`src/rtl/add_sub_seq_32bit.sv`:
```
`default_nettype none
`timescale 1ns/1ps
// ============================================================================
// Module   : add_sub_seq_32bit (with helper full_adder_16bit)
// Purpose  : Multi-cycle add/subtract sequencer. One 16-bit adder is reused
//            over successive slices, LSB slice first. The carry is
//            registered between slices. Operands and results move through
//            valid/ready handshakes.
// Revision : 1.0 - initial release
// ============================================================================

// 16-bit ripple adder slice with carry in/out
module full_adder_16bit (
   input  logic [15:0] i_a,
   input  logic [15:0] i_b,
   input  logic        i_c_in,
   output logic [15:0] o_sum,
   output logic        o_c_out
);

   // Widen by one bit so the carry out falls out of the addition
   assign {o_c_out, o_sum} = {1'b0, i_a} + {1'b0, i_b} + {16'd0, i_c_in};

endmodule

module add_sub_seq_32bit #(
   parameter int WIDTH = 32,
   parameter int SLICE = 16
) (
   input  logic             clk,
   input  logic             rst_n,
   input  logic             i_in_valid,
   output logic             o_in_ready,
   input  logic [WIDTH-1:0] i_a,
   input  logic [WIDTH-1:0] i_b,
   input  logic             i_sub,
   output logic             o_out_valid,
   input  logic             i_out_ready,
   output logic [WIDTH-1:0] o_result,
   output logic             o_c_out,
   output logic             o_overflow,
   output logic             o_zero
);

   localparam int NUM_SLICES = WIDTH / SLICE;
   localparam int IDX_W      = (NUM_SLICES > 1) ? $clog2(NUM_SLICES) : 1;
   localparam logic [IDX_W-1:0] C_LAST_IDX = IDX_W'(NUM_SLICES - 1);

   typedef enum logic [1:0] {
      S_IDLE = 2'd0,
      S_RUN  = 2'd1,
      S_DONE = 2'd2
   } state_t;

   state_t           r_state;
   logic [WIDTH-1:0] r_a;
   logic [WIDTH-1:0] r_b;
   logic             r_carry;
   logic [IDX_W-1:0] r_idx;
   logic [WIDTH-1:0] r_result;
   logic             r_out_valid;
   logic             r_c_out;
   logic             r_overflow;
   logic             r_zero;

   logic [SLICE-1:0] w_a_sl [NUM_SLICES];
   logic [SLICE-1:0] w_b_sl [NUM_SLICES];
   logic [SLICE-1:0] w_a_cur;
   logic [SLICE-1:0] w_b_cur;
   logic [SLICE-1:0] w_sum;
   logic             w_adder_c;
   logic [WIDTH-1:0] w_res_next;

   // Split the latched operands into slice-sized views for the mux
   for (genvar g = 0; g < NUM_SLICES; g++) begin : g_slices
      assign w_a_sl[g] = r_a[g*SLICE +: SLICE];
      assign w_b_sl[g] = r_b[g*SLICE +: SLICE];
   end

   assign w_a_cur = w_a_sl[r_idx];
   assign w_b_cur = w_b_sl[r_idx];

   full_adder_16bit u_adder (
      .i_a     (w_a_cur),
      .i_b     (w_b_cur),
      .i_c_in  (r_carry),
      .o_sum   (w_sum),
      .o_c_out (w_adder_c)
   );

   // Result with the current slice merged in; the flags on the final
   // slice are computed from this so they see the complete word
   always_comb begin
      w_res_next = r_result;
      w_res_next[int'(r_idx)*SLICE +: SLICE] = w_sum;
   end

   assign o_in_ready  = (r_state == S_IDLE);
   assign o_out_valid = r_out_valid;
   assign o_result    = r_result;
   assign o_c_out     = r_c_out;
   assign o_overflow  = r_overflow;
   assign o_zero      = r_zero;

   // Sequencer: accept, run one slice per cycle, hold result until taken
   always_ff @(posedge clk or negedge rst_n) begin
      if (!rst_n) begin
         r_state     <= S_IDLE;
         r_a         <= '0;
         r_b         <= '0;
         r_carry     <= 1'b0;
         r_idx       <= '0;
         r_result    <= '0;
         r_out_valid <= 1'b0;
         r_c_out     <= 1'b0;
         r_overflow  <= 1'b0;
         r_zero      <= 1'b0;
      end else begin
         case (r_state)
            S_IDLE: begin
               if (i_in_valid) begin
                  r_a     <= i_a;
                  // Subtraction is a + ~b + 1; the +1 rides in the carry
                  r_b     <= i_sub ? ~i_b : i_b;
                  r_carry <= i_sub;
                  r_idx   <= '0;
                  r_state <= S_RUN;
               end
            end
            S_RUN: begin
               r_result <= w_res_next;
               r_carry  <= w_adder_c;
               r_idx    <= r_idx + 1'b1;
               if (r_idx == C_LAST_IDX) begin
                  r_c_out     <= w_adder_c;
                  r_overflow  <= (r_a[WIDTH-1] == r_b[WIDTH-1]) &&
                                 (w_res_next[WIDTH-1] != r_a[WIDTH-1]);
                  r_zero      <= (w_res_next == '0);
                  r_out_valid <= 1'b1;
                  r_state     <= S_DONE;
               end
            end
            S_DONE: begin
               if (i_out_ready) begin
                  r_out_valid <= 1'b0;
                  r_state     <= S_IDLE;
               end
            end
            default: begin
               r_state <= S_IDLE;
            end
         endcase
      end
   end

endmodule
`default_nettype wire

```
`config.mk`:
```
export PLATFORM = asap7
export DESIGN_NAME = add_sub_seq_32bit
export DESIGN_NICKNAME = d
export VERILOG_FILES = /design/src/rtl/add_sub_seq_32bit.sv
export SDC_FILE = /design/constraint.sdc
export NUM_CORES = 1
export LEC_CHECK = 0
export BUFFER_PORTS_ARGS = -buffer_cell BUFx4_ASAP7_75t_R
export CORE_UTILIZATION = 40
export CORNER = TC
export CTS_BUF_LIST = BUFx8_ASAP7_75t_R
export CTS_CLUSTER_DIAMETER = 8
export CTS_CLUSTER_SIZE = 24
export DETAILED_ROUTE_END_ITERATION = 8
export GPL_ROUTABILITY_DRIVEN = 0
export GPL_TIMING_DRIVEN = 0
export SLEW_MARGIN = 30
export SYNTH_ARGS = -nofsm -noshare
export SYNTH_HDL_FRONTEND = slang
export SYNTH_HIERARCHICAL = 1
export SYNTH_MINIMUM_KEEP_SIZE = 0
export SYNTH_SLANG_ARGS = --single-unit
```
`constraint.sdc`:
```
# times in ps, capacitances in fF
create_clock -name clk -period 476 [get_ports clk]
set_input_delay 23.8 -clock clk [delete_from_list [all_inputs] [get_ports clk]]
set_output_delay 23.8 -clock clk [all_outputs]
set_load 5 [all_outputs]
```
Word-level counts from Yosys, hierarchy flattened:

Cells that the tools add are included.

* bits in registers: 104
* input bits: 69
* logic and storage cells: 55

* add/subtract/negate cells: 4
* order comparisons: 1
* equal/unequal tests: 7
* shift-type cells: 2
* mux-type cells: 19
* bitwise operators: 2
* reductions and logical operators: 10

Operators by type and width (number)
* $mux W16: 6
* $neg A5 Y33: 1
* $shift A16 B33 Y32 const A: 1
* $shiftx A16 B33 Y32: 1
* $bwmux W32: 1
* $logic_not A32 Y1: 1
* $mux W32: 1
* $not A32 Y32: 1
* $add A16 B16 Y17: 1
* $add A17 B1 Y17: 1
* $mux W2: 3
* $ne A2 B2 Y1 const B: 3
* $pmux W1 S2: 3
* $pmux W2 S3: 1
* $reduce_and A2 Y1: 3
* $reduce_and A3 Y1: 2
* $mux W1: 4
* $reduce_bool A2 Y1: 2
* $eq A2 B1 Y1 const B: 1
* $eq A2 B2 Y1 const B: 1
* $ge A2 B2 Y1 const B: 1
* $logic_not A2 Y1: 1
* $not A1 Y2: 1
* $add A1 B1 Y1 const B: 1
* other kinds (3): 3

Depth between registers and ports, before layout:

Gate-level depths: netlist of run 1.

* depth in word-level cells: 10
* depth in mapped cells: 17

Cells and area by module:

Netlist of run 1, hierarchy kept.

Modules (own cells, without submodules)
* add_sub_seq_32bit: instances 1, cells an instance 531, area an instance 78.863 sq um, sequential area each 39.424 sq um
* full_adder_16bit: instances 1, cells an instance 117, area an instance 13.836 sq um, sequential area each 0.000 sq um

Least setup slack after synthesis of run 1:

OpenSTA, ideal clock, no wires.

* path type: register to register
* from: reg r_idx
* to: reg r_zero (netlist: o_zero)
* setup time: 22.4 ps
* data arrival time: 486.2 ps
* slack: -32.5 ps
* stages on the path, launching flop included: 18
* path buffers: 2
* cells stage by stage: DFFASRHQNx1 > BUFx6f > BUFx2 > AND2x2 > AOI21x1 > FAx1 > INVx1 > FAx1 > INVx1 > MAJx2 > MAJx2 > AO21x1 > AO21x1 > XOR2x2 > OR3x1 > NOR2x1 > AO33x2 > AO32x1

* cells in the longest elaborated chain, start to end: 9
* elaborated cells between the ends (all ways): 15

RTL lines
* from (decl): RTL line 59 `logic [IDX_W-1:0] r_idx;`
* from (signal assigned): RTL line 133 `r_idx <= r_idx + 1'b1;`
* $not A1 Y2 (implied by the code): RTL line 80 `assign w_a_cur = w_a_sl[r_idx];`
* $mux W16 (implied by the code) (3 in series): RTL line 80
* named net w_a_cur[0]: RTL line 68 `logic [SLICE-1:0] w_a_cur;`
* $add A16 B16 Y17: RTL line 22 `assign {o_c_out, o_sum} = {1'b0, i_a} + {1'b0, i_b} + {16'd0, i_c_in};`
* $add A17 B1 Y17: RTL line 22
* named net w_sum[12]: RTL line 70 `logic [SLICE-1:0] w_sum;`
* $shiftx A16 B33 Y32: RTL line 95 `w_res_next[int'(r_idx)*SLICE +: SLICE] = w_sum;`
* $bwmux W32: RTL line 95
* $logic_not A32 Y1: RTL line 138 `r_zero <= (w_res_next == '0);`
* to (signal assigned): RTL line 138
* to (decl): RTL line 64 `logic r_zero;`

The timed path passes the listed nets, and every way through them passes these cells. The select of a mux whose other input is x is not followed.
A chain may end at the register's enable or synchronous reset.

Worst setup path after layout of run 1:

Ends and elaborated chain as after synthesis.

==> results.py, run 1 <==
metrics = {
    "outcome": {
        "status": "finished, violations left",
        "failed_checks": "negative setup slack",
    },
    "place": {
        "hpwl_mm": 1.598,
        "dp_cells": 969,
        "portBuffers": 104,
        "placed_area_um2": 112.1,
    },
    "cells_and_area": {
        "drive_gt1_share_pct": 43.49,
        "layoutNonFillerInstCount": 1034,
        "nets": 988,
        "n_antenna_cell": 0,
        "design_area_um2": 118.2,
        "utilization_pct": 51.52,
        "syn_to_final_growth_pct": 27.51,
        "layout_common_cells": "104 x BUFx4, 104 x DFFASRHQNx1, 104 x TIEHIx1",
    },
    "floorplan": {
        "start_util_pct": 40.40,
        "die_h_um": 17.22,
        "core_area_um2": 229.4,
        "die_area_um2": 296.6,
        "rows": 56,
        "fp.dieW_um": 17.22,
        "num_io_pins": 106,
    },
    "sta": {
        "fin_crit_sh_pct": 108.6,
        "tns_ps": -40.79,
        "hold_violations": 0,
        "skew_ps": 4.517,
        "rsz0062_at_grt": "true",
        "slew_headroom_pct": 76.04,
        "timing.final.ws_setup_ps": -40.79,
        "max_freq_mhz": 1935,
        "setup_viol": 1,
        "tightest_slew_ps": 76.69,
        "fin_crit_ps": 516.8,
        "finalMaxSlewViolations": 0,
    },
    "yosys": {
        "yosysSeqAreaShare_pct": 42.53,
        "netlist_area_um2": 92.70,
        "ys_warn_count": 33,
        "yosysTopAreaCell": "DFFASRHQNx1",
        "postSynthAreaPerCell_um2": 0.1431,
        "synthTopCellsByArea": "DFFASRHQNx1 43%, AO21x1 7.5%, XOR2x2 6.9%",
        "synth_comb_area_leader": "simple AND/OR/NAND/NOR gates",
        "ys_ff_latch": 104,
        "synthCells": 648,
        "synth_top_area_share_pct": 42.53,
        "synthAdderAreaFrac_pct": 2.705,
        "ys_types": 37,
        "synth-simple-area-share_pct": 18.78,
        "synthXorXnorAreaFrac_pct": 10.38,
        "synth_compound_area_share_pct": 18.20,
    },
    "drt": {
        "drt.antenna.violating_nets": 0,
        "via_per_inst": 6.293,
        "drt_iter0_markers": 91,
        "wl_per_cell_um": 1.938,
        "drt_first_pass_iters": 4,
        "finalWirelength_mm": 2.004,
        "drc": 0,
        "vias": 6507,
    },
    "setup_path": {
        "crit_fanout": 7,
        "critPathTopFamily": "compound AO/OA/AOI/OAI gates",
        "cp_data_arrival_time_ps": 555,
        "crit_type": "reg2reg",
        "path_cells": "BUFx6f, BUFx12f, AND2x4, AOI21x1, FAx1, INVx1, FAx1, INVx1, MAJx2, MAJx2, AO21x2, AO21x1, XOR2x2, OR3x1, NOR2x1, AO33x2, AO32x1",
        "startpoint_type": "flop",
        "cp-end-kind": "flop",
        "cpPeakStageDelay_ps": 60,
        "r2r_start": "r_idx$_DFFE_PN0P_",
        "cp_data_required_time_ps": 514,
        "crit_buf_inv": 4,
        "crit_start": "r_idx$_DFFE_PN0P_",
        "cpMaxStageDelayCell": "DFFASRHQNx1",
    },
    "global_routing": {
        "grt_max_degree": 41,
        "track_usage_pct": 8.277,
        "grt_pass1_vias": 6267,
        "grt_first_pass_wirelength_mm": 3.173,
        "grt_overflow_total": 0,
    },
    "clock_tree": {
        "clkSlewWorstSetupHoldPaths_ps": 19,
        "clockRootBuffer": "BUFx8",
        "clockBufferDepth": 2,
        "cts_max_level": 3,
        "cts_buffers": 9,
        "cts_tree": "done",
        "clock_latency_ps": 57,
        "cts_sinks": 104,
    },
    "job": {
        "maxCapViolCount": 0,
    },
    "worst_hold_path": {
        "hold_path.class": "in2reg",
        "hp-start": "i_in_valid",
    },
}
final timing paths:
kind | endpoint | slack [ps] | cells after the start
max | o_zero$_DFFE_PN0P_ | -41 | 17
min | r_carry$_DFFE_PN0P_ | 6 | 3
max reg2reg | o_zero$_DFFE_PN0P_ | -41 | 17
min reg2reg | o_overflow$_DFFE_PN0P_ | 60 | 1
max in group asynchronous | r_b[25]$_DFFE_PN0P_ | 397 | 4
min in group asynchronous | r_a[23]$_DFFE_PN0P_ | 7 | 3
worst register-to-register path, stage delays in order (launching register included):
cell	delay [ps]
DFFASRHQNx1	60
BUFx6f	28
BUFx12f	21
AND2x4	18
AOI21x1	12
FAx1	27
INVx1	23
FAx1	36
INVx1	17
MAJx2	30
MAJx2	29
AO21x2	35
AO21x1	31
XOR2x2	31
OR3x1	33
NOR2x1	13
AO33x2	31
AO32x1	24
logic make-up after synthesis:
kind of cell / Yosys count
xor+xnor: 60
buf+inv: 103
flops: 104
compound gates: 166
other cells: 1
simple gates: 196
fa+ha+maj: 18
synthesized netlist by cell type, drive strengths merged:
library cell  count
AO32              1
AO211             2
AO33              1
OR4               2
AO21             80
DFFASRHQN       104
NOR2             48
OAI21             2
OR3              10
AND4              9
AO22              1
NAND2            53
AND2             55
BUF              34
OR2               4
AO221             2
AOI21            19
AND3             14
INV              69
OA21             51
AOI211            4
MAJ              16
OA211             3
AND5              1
FA                2
XNOR2            20
TIEHI             1
XOR2             40
layout make-up:
type / count / area (µm²)
buffer: 33 / 4.068
clock buffer: 9 / 1.575
clock inverter: 7 / 0.4666
fill: 1213 / 111.2
inverter: 69 / 3.091
multi-input combinational: 440 / 46.54
sequential: 104 / 39.42
tap: 112 / 3.266
tie: 104 / 4.549
timing repair buffer: 156 / 15.22
repair_timing:
action	4_1_cts	5_1_grt
cloned	0	0
pin swaps	6	12
setup buffers	7	8
gates resized for setup	5	2
hold endpoints to repair	65	0
endpoints found under the setup margin	2	4
hold buffers	36	0
through the flow:
stage | setup slack, ps | hold WS [ps]
after floorplan | -18.73 | 2.637
after global placement | -48.65 | 56.06
after detailed placement | -53.11 | 44.66
after CTS | -37.00 | 4.049
after global routing | -52.94 | 4.956
final | -40.79 | 5.876
routing by layer:
layer | GRT usage (%) | vias up | routed length [µm]
M7 | 0 | - | 0
M6 | 0 | 0 | 0
M5 | 2.259 | 2 | 49
M4 | 1.935 | 53 | 152
M3 | 16.55 | 323 | 983
M2 | 19.76 | 3606 | 817
M1 | - | 2523 | -
flip-flops by register name (all words and copies together) (netlist names), 2 cells and up:
signal and count:
r_b 32, r_state 2, o_result 32, r_a 32
Power of run 1 is left out: the tool's default activity adds up to more than one toggle a clock period on the data nets, which glitch-free logic cannot reach.
==> run 2, diff against run 1 <==
Settings changed: BUFFER_PORTS_ARGS -buffer_cell BUFx4_ASAP7_75t_R to -buffer_cell BUFx2_ASAP7_75t_R.
==> run 2 against run 1 <==
The run still ends with negative setup slack unresolved; first-iteration DRC count grew 47%; non-clock buffer count shrank 1; die area is the same; sequential share of layout area grew 0.88 points; fmax grew 2.1%; final cell count is essentially flat; critical path depth shrank 1; flip-flop and latch count is the same; count of clock-buffer cells in the layout is the same; routed wire length shrank 1.7%; setup slack gained 11 ps; via count grew 0.22%; largest cell class unchanged.
==> results.py, run 2 (same netlist as run 1, synthesis figures left out) <==
metrics = {
    "sta": {
        "hold_violations": 0,
        "hold_slack_ps": 0.3669,
        "finalMaxSlewViolations": 0,
        "fin_crit_ps": 506.0,
        "timing.final.ws_setup_ps": -29.98,
        "max_freq_mhz": 1976,
        "rsz0062_at_grt": "true",
        "fin_crit_sh_pct": 106.3,
        "skew_ps": 4.750,
        "slew_headroom_pct": 57.81,
        "tightest_slew_ps": 135.0,
        "setup_viol": 1,
    },
    "clock_tree": {
        "clock_latency_ps": 57,
        "cts_sinks": 104,
        "clockRootBuffer": "BUFx8",
        "clkSlewWorstSetupHoldPaths_ps": 21,
        "cts_max_level": 3,
        "clockBufferDepth": 2,
        "cts_tree": "done",
        "cts_buffers": 9,
    },
    "cells_and_area": {
        "layout_commonest_cell": "BUFx2",
        "fillers": 1250,
        "n_antenna_cell": 0,
        "nets": 987,
        "layoutNonFillerInstCount": 1033,
        "layout_common_cells": "151 x BUFx2, 104 x DFFASRHQNx1, 104 x TIEHIx1",
        "utilization_pct": 50.20,
        "drive_gt1_share_pct": 43.65,
        "syn_to_final_growth_pct": 24.24,
    },
    "drt": {
        "wl_per_cell_um": 1.907,
        "drt_first_pass_iters": 4,
        "finalWirelength_mm": 1.970,
        "drc": 0,
        "vias": 6521,
        "drt_iter0_markers": 134,
        "drt.antenna.violating_nets": 0,
        "via_per_inst": 6.313,
    },
    "floorplan": {
        "core_area_um2": 229.4,
        "start_util_pct": 40.40,
        "rows": 56,
        "num_io_pins": 106,
        "fp.dieW_um": 17.22,
        "die_area_um2": 296.6,
        "die_h_um": 17.22,
    },
    "global_routing": {
        "track_usage_pct": 8.083,
        "grt_max_degree": 42,
        "grt_pass1_vias": 6006,
        "grt_overflow_total": 0,
        "grt_first_pass_wirelength_mm": 3.059,
    },
    "setup_path": {
        "cp_data_required_time_ps": 515,
        "cp_data_arrival_time_ps": 545,
        "startpoint_type": "flop",
        "crit_type": "reg2reg",
        "cp-end-kind": "flop",
        "crit_fanout": 7,
    },
    "outcome": {
        "status": "finished, violations left",
        "failed_checks": "negative setup slack",
    },
    "place": {
        "dp_slack_ps": -52.16,
        "hpwl_mm": 1.551,
        "dp_cells": 969,
        "portBuffers": 104,
    },
    "job": {
        "maxCapViolCount": 0,
    },
    "worst_hold_path": {
        "hold_path.class": "in2async",
    },
}
## run 2: changes by cell type in the layout (fill, tap and decap cells not counted), moves of 2 or more
cell,previous run,this run
BUFx3,23,19
BUFx2,45,151
INVx2,3,1
BUFx4,104,1
## run 2: critical path, cell delays in order, from the launching register on
cell and delay (ps):
DFFASRHQNx1 62, BUFx6f 29, BUFx12f 20, OA21x2 27, FAx1 24, INVx1 21, FAx1 31, INVx1 16
MAJx2 30, MAJx2 29, AO21x2 34, AO21x1 29, XOR2x2 32, OR3x1 33, NOR2x1 11, AO33x2 31
AO32x1 25
## run 2: final timing paths
check	from	end	slack, ps	cells past startpoint
max	r_idx$_DFFE_PN0P_	o_zero$_DFFE_PN0P_	-30	16
min	rst_n	r_a[6]$_DFFE_PN0P_	0.4	3
max reg2reg	r_idx$_DFFE_PN0P_	o_zero$_DFFE_PN0P_	-30	16
min reg2reg	o_overflow$_DFFE_PN0P_	o_overflow$_DFFE_PN0P_	60	1
max in group asynchronous	rst_n	r_b[26]$_DFFE_PN0P_	410	3
min in group clk	i_a[6]	r_a[6]$_DFFE_PN0P_	1	3
## run 2: repair_timing
item	CTS	global route
endpoints found under the hold margin	61	4
hold buffers	35	4
setup endpoints to repair	2	2
setup buffers	10	0
pin swaps	11	11
gates resized for setup	5	2
## run 2: layer usage
| layer | part of all wire, % | up-vias | wire (µm) | global-route usage [%] |
|---|---|---|---|---|
| M1 | - | 2521 | - | - |
| M7 | 0 | - | 0 | 0 |
| M2 | 42 | 3588 | 836 | 20.31 |
| M3 | 47 | 357 | 918 | 15.33 |
| M6 | 0 | 0 | 0 | 0 |
| M4 | 8.4 | 53 | 166 | 2.000 |
| M5 | 2.4 | 2 | 48 | 2.083 |
## run 2: per-stage QoR
step | setup TNS [ps] | cell area, µm²
floorplan | -18.73 | 97.44
global placement | -66.98 | 108.3
detailed placement | -72.70 | 109.1
CTS | -35.77 | 114.8
global route | -56.52 | 115.2
finish | -29.98 | 115.2
## run 2: area by class of cell
| class | count | area [µm²] | share of cell area (%) |
|---|---|---|---|
| multi-input combinational | 440 | 46.54 | 40.41 |
| sequential | 104 | 39.42 | 34.23 |
| timing repair buffer | 155 | 12.09 | 10.50 |
| tie | 104 | 4.549 | 3.950 |
| buffer | 33 | 4.068 | 3.532 |
| tap | 112 | 3.266 | 2.836 |
| inverter | 69 | 3.091 | 2.684 |
| clock buffer | 9 | 1.575 | 1.367 |
| clock inverter | 7 | 0.5686 | 0.4937 |
Power of run 2 is left out for the same reason.
==> run 3, diff against run 2 <==
Settings changed: GPL_TIMING_DRIVEN 0 to 1.
==> run 3 against run 2 <==
The run ends with negative hold slack unresolved; utilization down 0.63 points; die area is the same; routed wire length down 7.2%; count of clock-buffer cells in the layout did not move; non-clock buffer count fell by 5; setup slack better by 32 ps; first-iteration DRC count is 14% lower; largest cell class unchanged; critical endpoint unchanged; global-route usage decreased by 0.34 points; worst hold slack got worse by 1.1 ps; register-to-register slack better by 32 ps.
==> results.py, run 3 (same netlist as run 1, synthesis figures left out) <==
metrics = {
    "clock_tree": {
        "cts_sinks": 104,
        "cts_max_level": 3,
        "cts_buffers": 9,
        "clkSlewWorstSetupHoldPaths_ps": 21,
        "cts_tree": "done",
        "clockRootBuffer": "BUFx8",
        "clockBufferDepth": 2,
        "clock_latency_ps": 57,
    },
    "cells_and_area": {
        "n_antenna_cell": 0,
        "utilization_pct": 49.57,
        "design_area_um2": 113.7,
        "layoutNonFillerInstCount": 1028,
        "nets": 982,
        "layout_commonest_cell": "BUFx2",
        "layout_common_cells": "139 x BUFx2, 104 x DFFASRHQNx1, 104 x TIEHIx1",
        "multi_input_area_um2": 46.54,
        "drive_gt1_share_pct": 43.23,
        "seqCellArea_um2": 39.42,
        "syn_to_final_growth_pct": 22.68,
        "fillers": 1286,
    },
    "place": {
        "hpwl_mm": 1.412,
        "placed_area_um2": 108.6,
        "portBuffers": 105,
        "dp_cells": 976,
    },
    "worst_hold_path": {
        "hold_path.class": "in2async",
    },
    "drt": {
        "drc": 0,
        "drt_iter0_markers": 115,
        "drt_first_pass_iters": 4,
        "drt.antenna.violating_nets": 0,
        "vias": 6339,
        "wl_per_cell_um": 1.778,
        "via_per_inst": 6.166,
        "finalWirelength_mm": 1.828,
    },
    "setup_path": {
        "cpMaxStageDelayCell": "DFFASRHQNx1",
        "rr_endpoint": "o_zero$_DFFE_PN0P_",
        "cp_data_required_time_ps": 512,
        "r2r_cells": 16,
        "cpPeakStageDelay_ps": 60,
        "cp_data_arrival_time_ps": 510,
        "path_cells": "BUFx6f, AND2x4, AOI21x1, FAx1, INVx1, FAx1, INVx1, MAJx2, MAJx2, AO21x2, AO21x1, XOR2x2, OR3x1, NOR2x1, AO33x2, AO32x1",
        "crit_type": "reg2reg",
        "crit_fanout": 6,
        "cp-end-kind": "flop",
        "crit_buf_inv": 3,
        "r2r_slack_ps": 2,
        "r2r_start": "r_idx$_DFFE_PN0P_",
        "startpoint_type": "flop",
        "critPathTopFamily": "compound AO/OA/AOI/OAI gates",
    },
    "job": {
        "maxCapViolCount": 0,
    },
    "global_routing": {
        "grt_max_degree": 77,
        "grt_first_pass_wirelength_mm": 2.994,
        "grt_overflow_total": 0,
        "grt_pass1_vias": 6022,
        "track_usage_pct": 7.744,
    },
    "sta": {
        "finalMaxSlewViolations": 0,
        "tightest_slew_ps": 179.0,
        "slew_headroom_pct": 44.07,
        "skew_ps": 4.681,
        "fin_crit_sh_pct": 99.55,
        "setup_viol": 0,
        "max_freq_mhz": 2110,
        "hold_violations": 1,
        "fin_crit_ps": 473.9,
        "hold_slack_ps": -0.7723,
        "rsz0062_at_grt": "true",
    },
    "outcome": {
        "status": "finished, violations left",
        "failed_checks": "negative hold slack",
    },
    "floorplan": {
        "num_io_pins": 106,
        "start_util_pct": 40.40,
        "rows": 56,
        "fp.dieW_um": 17.22,
        "die_h_um": 17.22,
        "die_area_um2": 296.6,
        "core_area_um2": 229.4,
    },
}
[run 3: cell count changes in the layout (fill, tap and decap cells not counted), moves of 2 or more]
cell     change
INVx3        -2
BUFx3       +18
BUFx12f      -3
BUFx2       -12
BUFx6f       -4
[run 3: per-stage QoR]
| step | hold slack (ps) | setup TNS (ps) | worst slack (ps) |
|---|---|---|---|
| after floorplan | 2.637 | -18.73 | -18.73 |
| after global placement | 48.47 | -0.1991 | -0.1991 |
| after detailed placement | 48.57 | -3.996 | -3.996 |
| after CTS | 0.6090 | 0 | 2.354 |
| after global routing | 0.02395 | -12.89 | -12.89 |
| final | -0.7723 | 0 | 2.122 |
[run 3: how the worst max path moves through the flow]
stage,from,end,depth (start not counted),slack [ps]
final,r_idx$_DFFE_PN0P_,o_zero$_DFFE_PN0P_,16,2
after global routing,r_idx$_DFFE_PN0P_,o_zero$_DFFE_PN0P_,16,-13
after CTS,r_idx$_DFFE_PN0P_,o_zero$_DFFE_PN0P_,16,2
after detailed placement,r_idx$_DFFE_PN0P_,o_zero$_DFFE_PN0P_,16,-4
after global placement,r_idx$_DFFE_PN0P_,o_zero$_DFFE_PN0P_,16,-0.2
after floorplan,r_idx$_DFFE_PN0P_,o_zero$_DFFE_PN0P_,17,-19
[run 3: routing by layer]
metal / wire length (µm) / track usage (%)
M7: 0 / 0
M6: 0 / 0
M5: 42 / 1.948
M4: 139 / 2.078
M3: 853 / 14.66
M2: 793 / 19.37
[run 3: area by class of cell]
cell class | count | area share [%]
Tie cell | 104 | 4.000
Sequential cell | 104 | 34.67
Tap cell | 112 | 2.872
Clock inverter | 7 | 0.6795
Clock buffer | 9 | 1.385
Multi-Input combinational cell | 440 | 40.92
Timing Repair Buffer | 183 | 12.76
Inverter | 69 | 2.718
[run 3: what timing repair did]
item                                    in CTS  in global routing
pin swaps                                    1                  1
endpoints found under the hold margin       80                  1
setup buffers                                1                  0
resized for setup                            2                  1
hold buffers                                34                  1
endpoints found under the setup margin       1                  1
Power of run 3 is left out for the same reason.
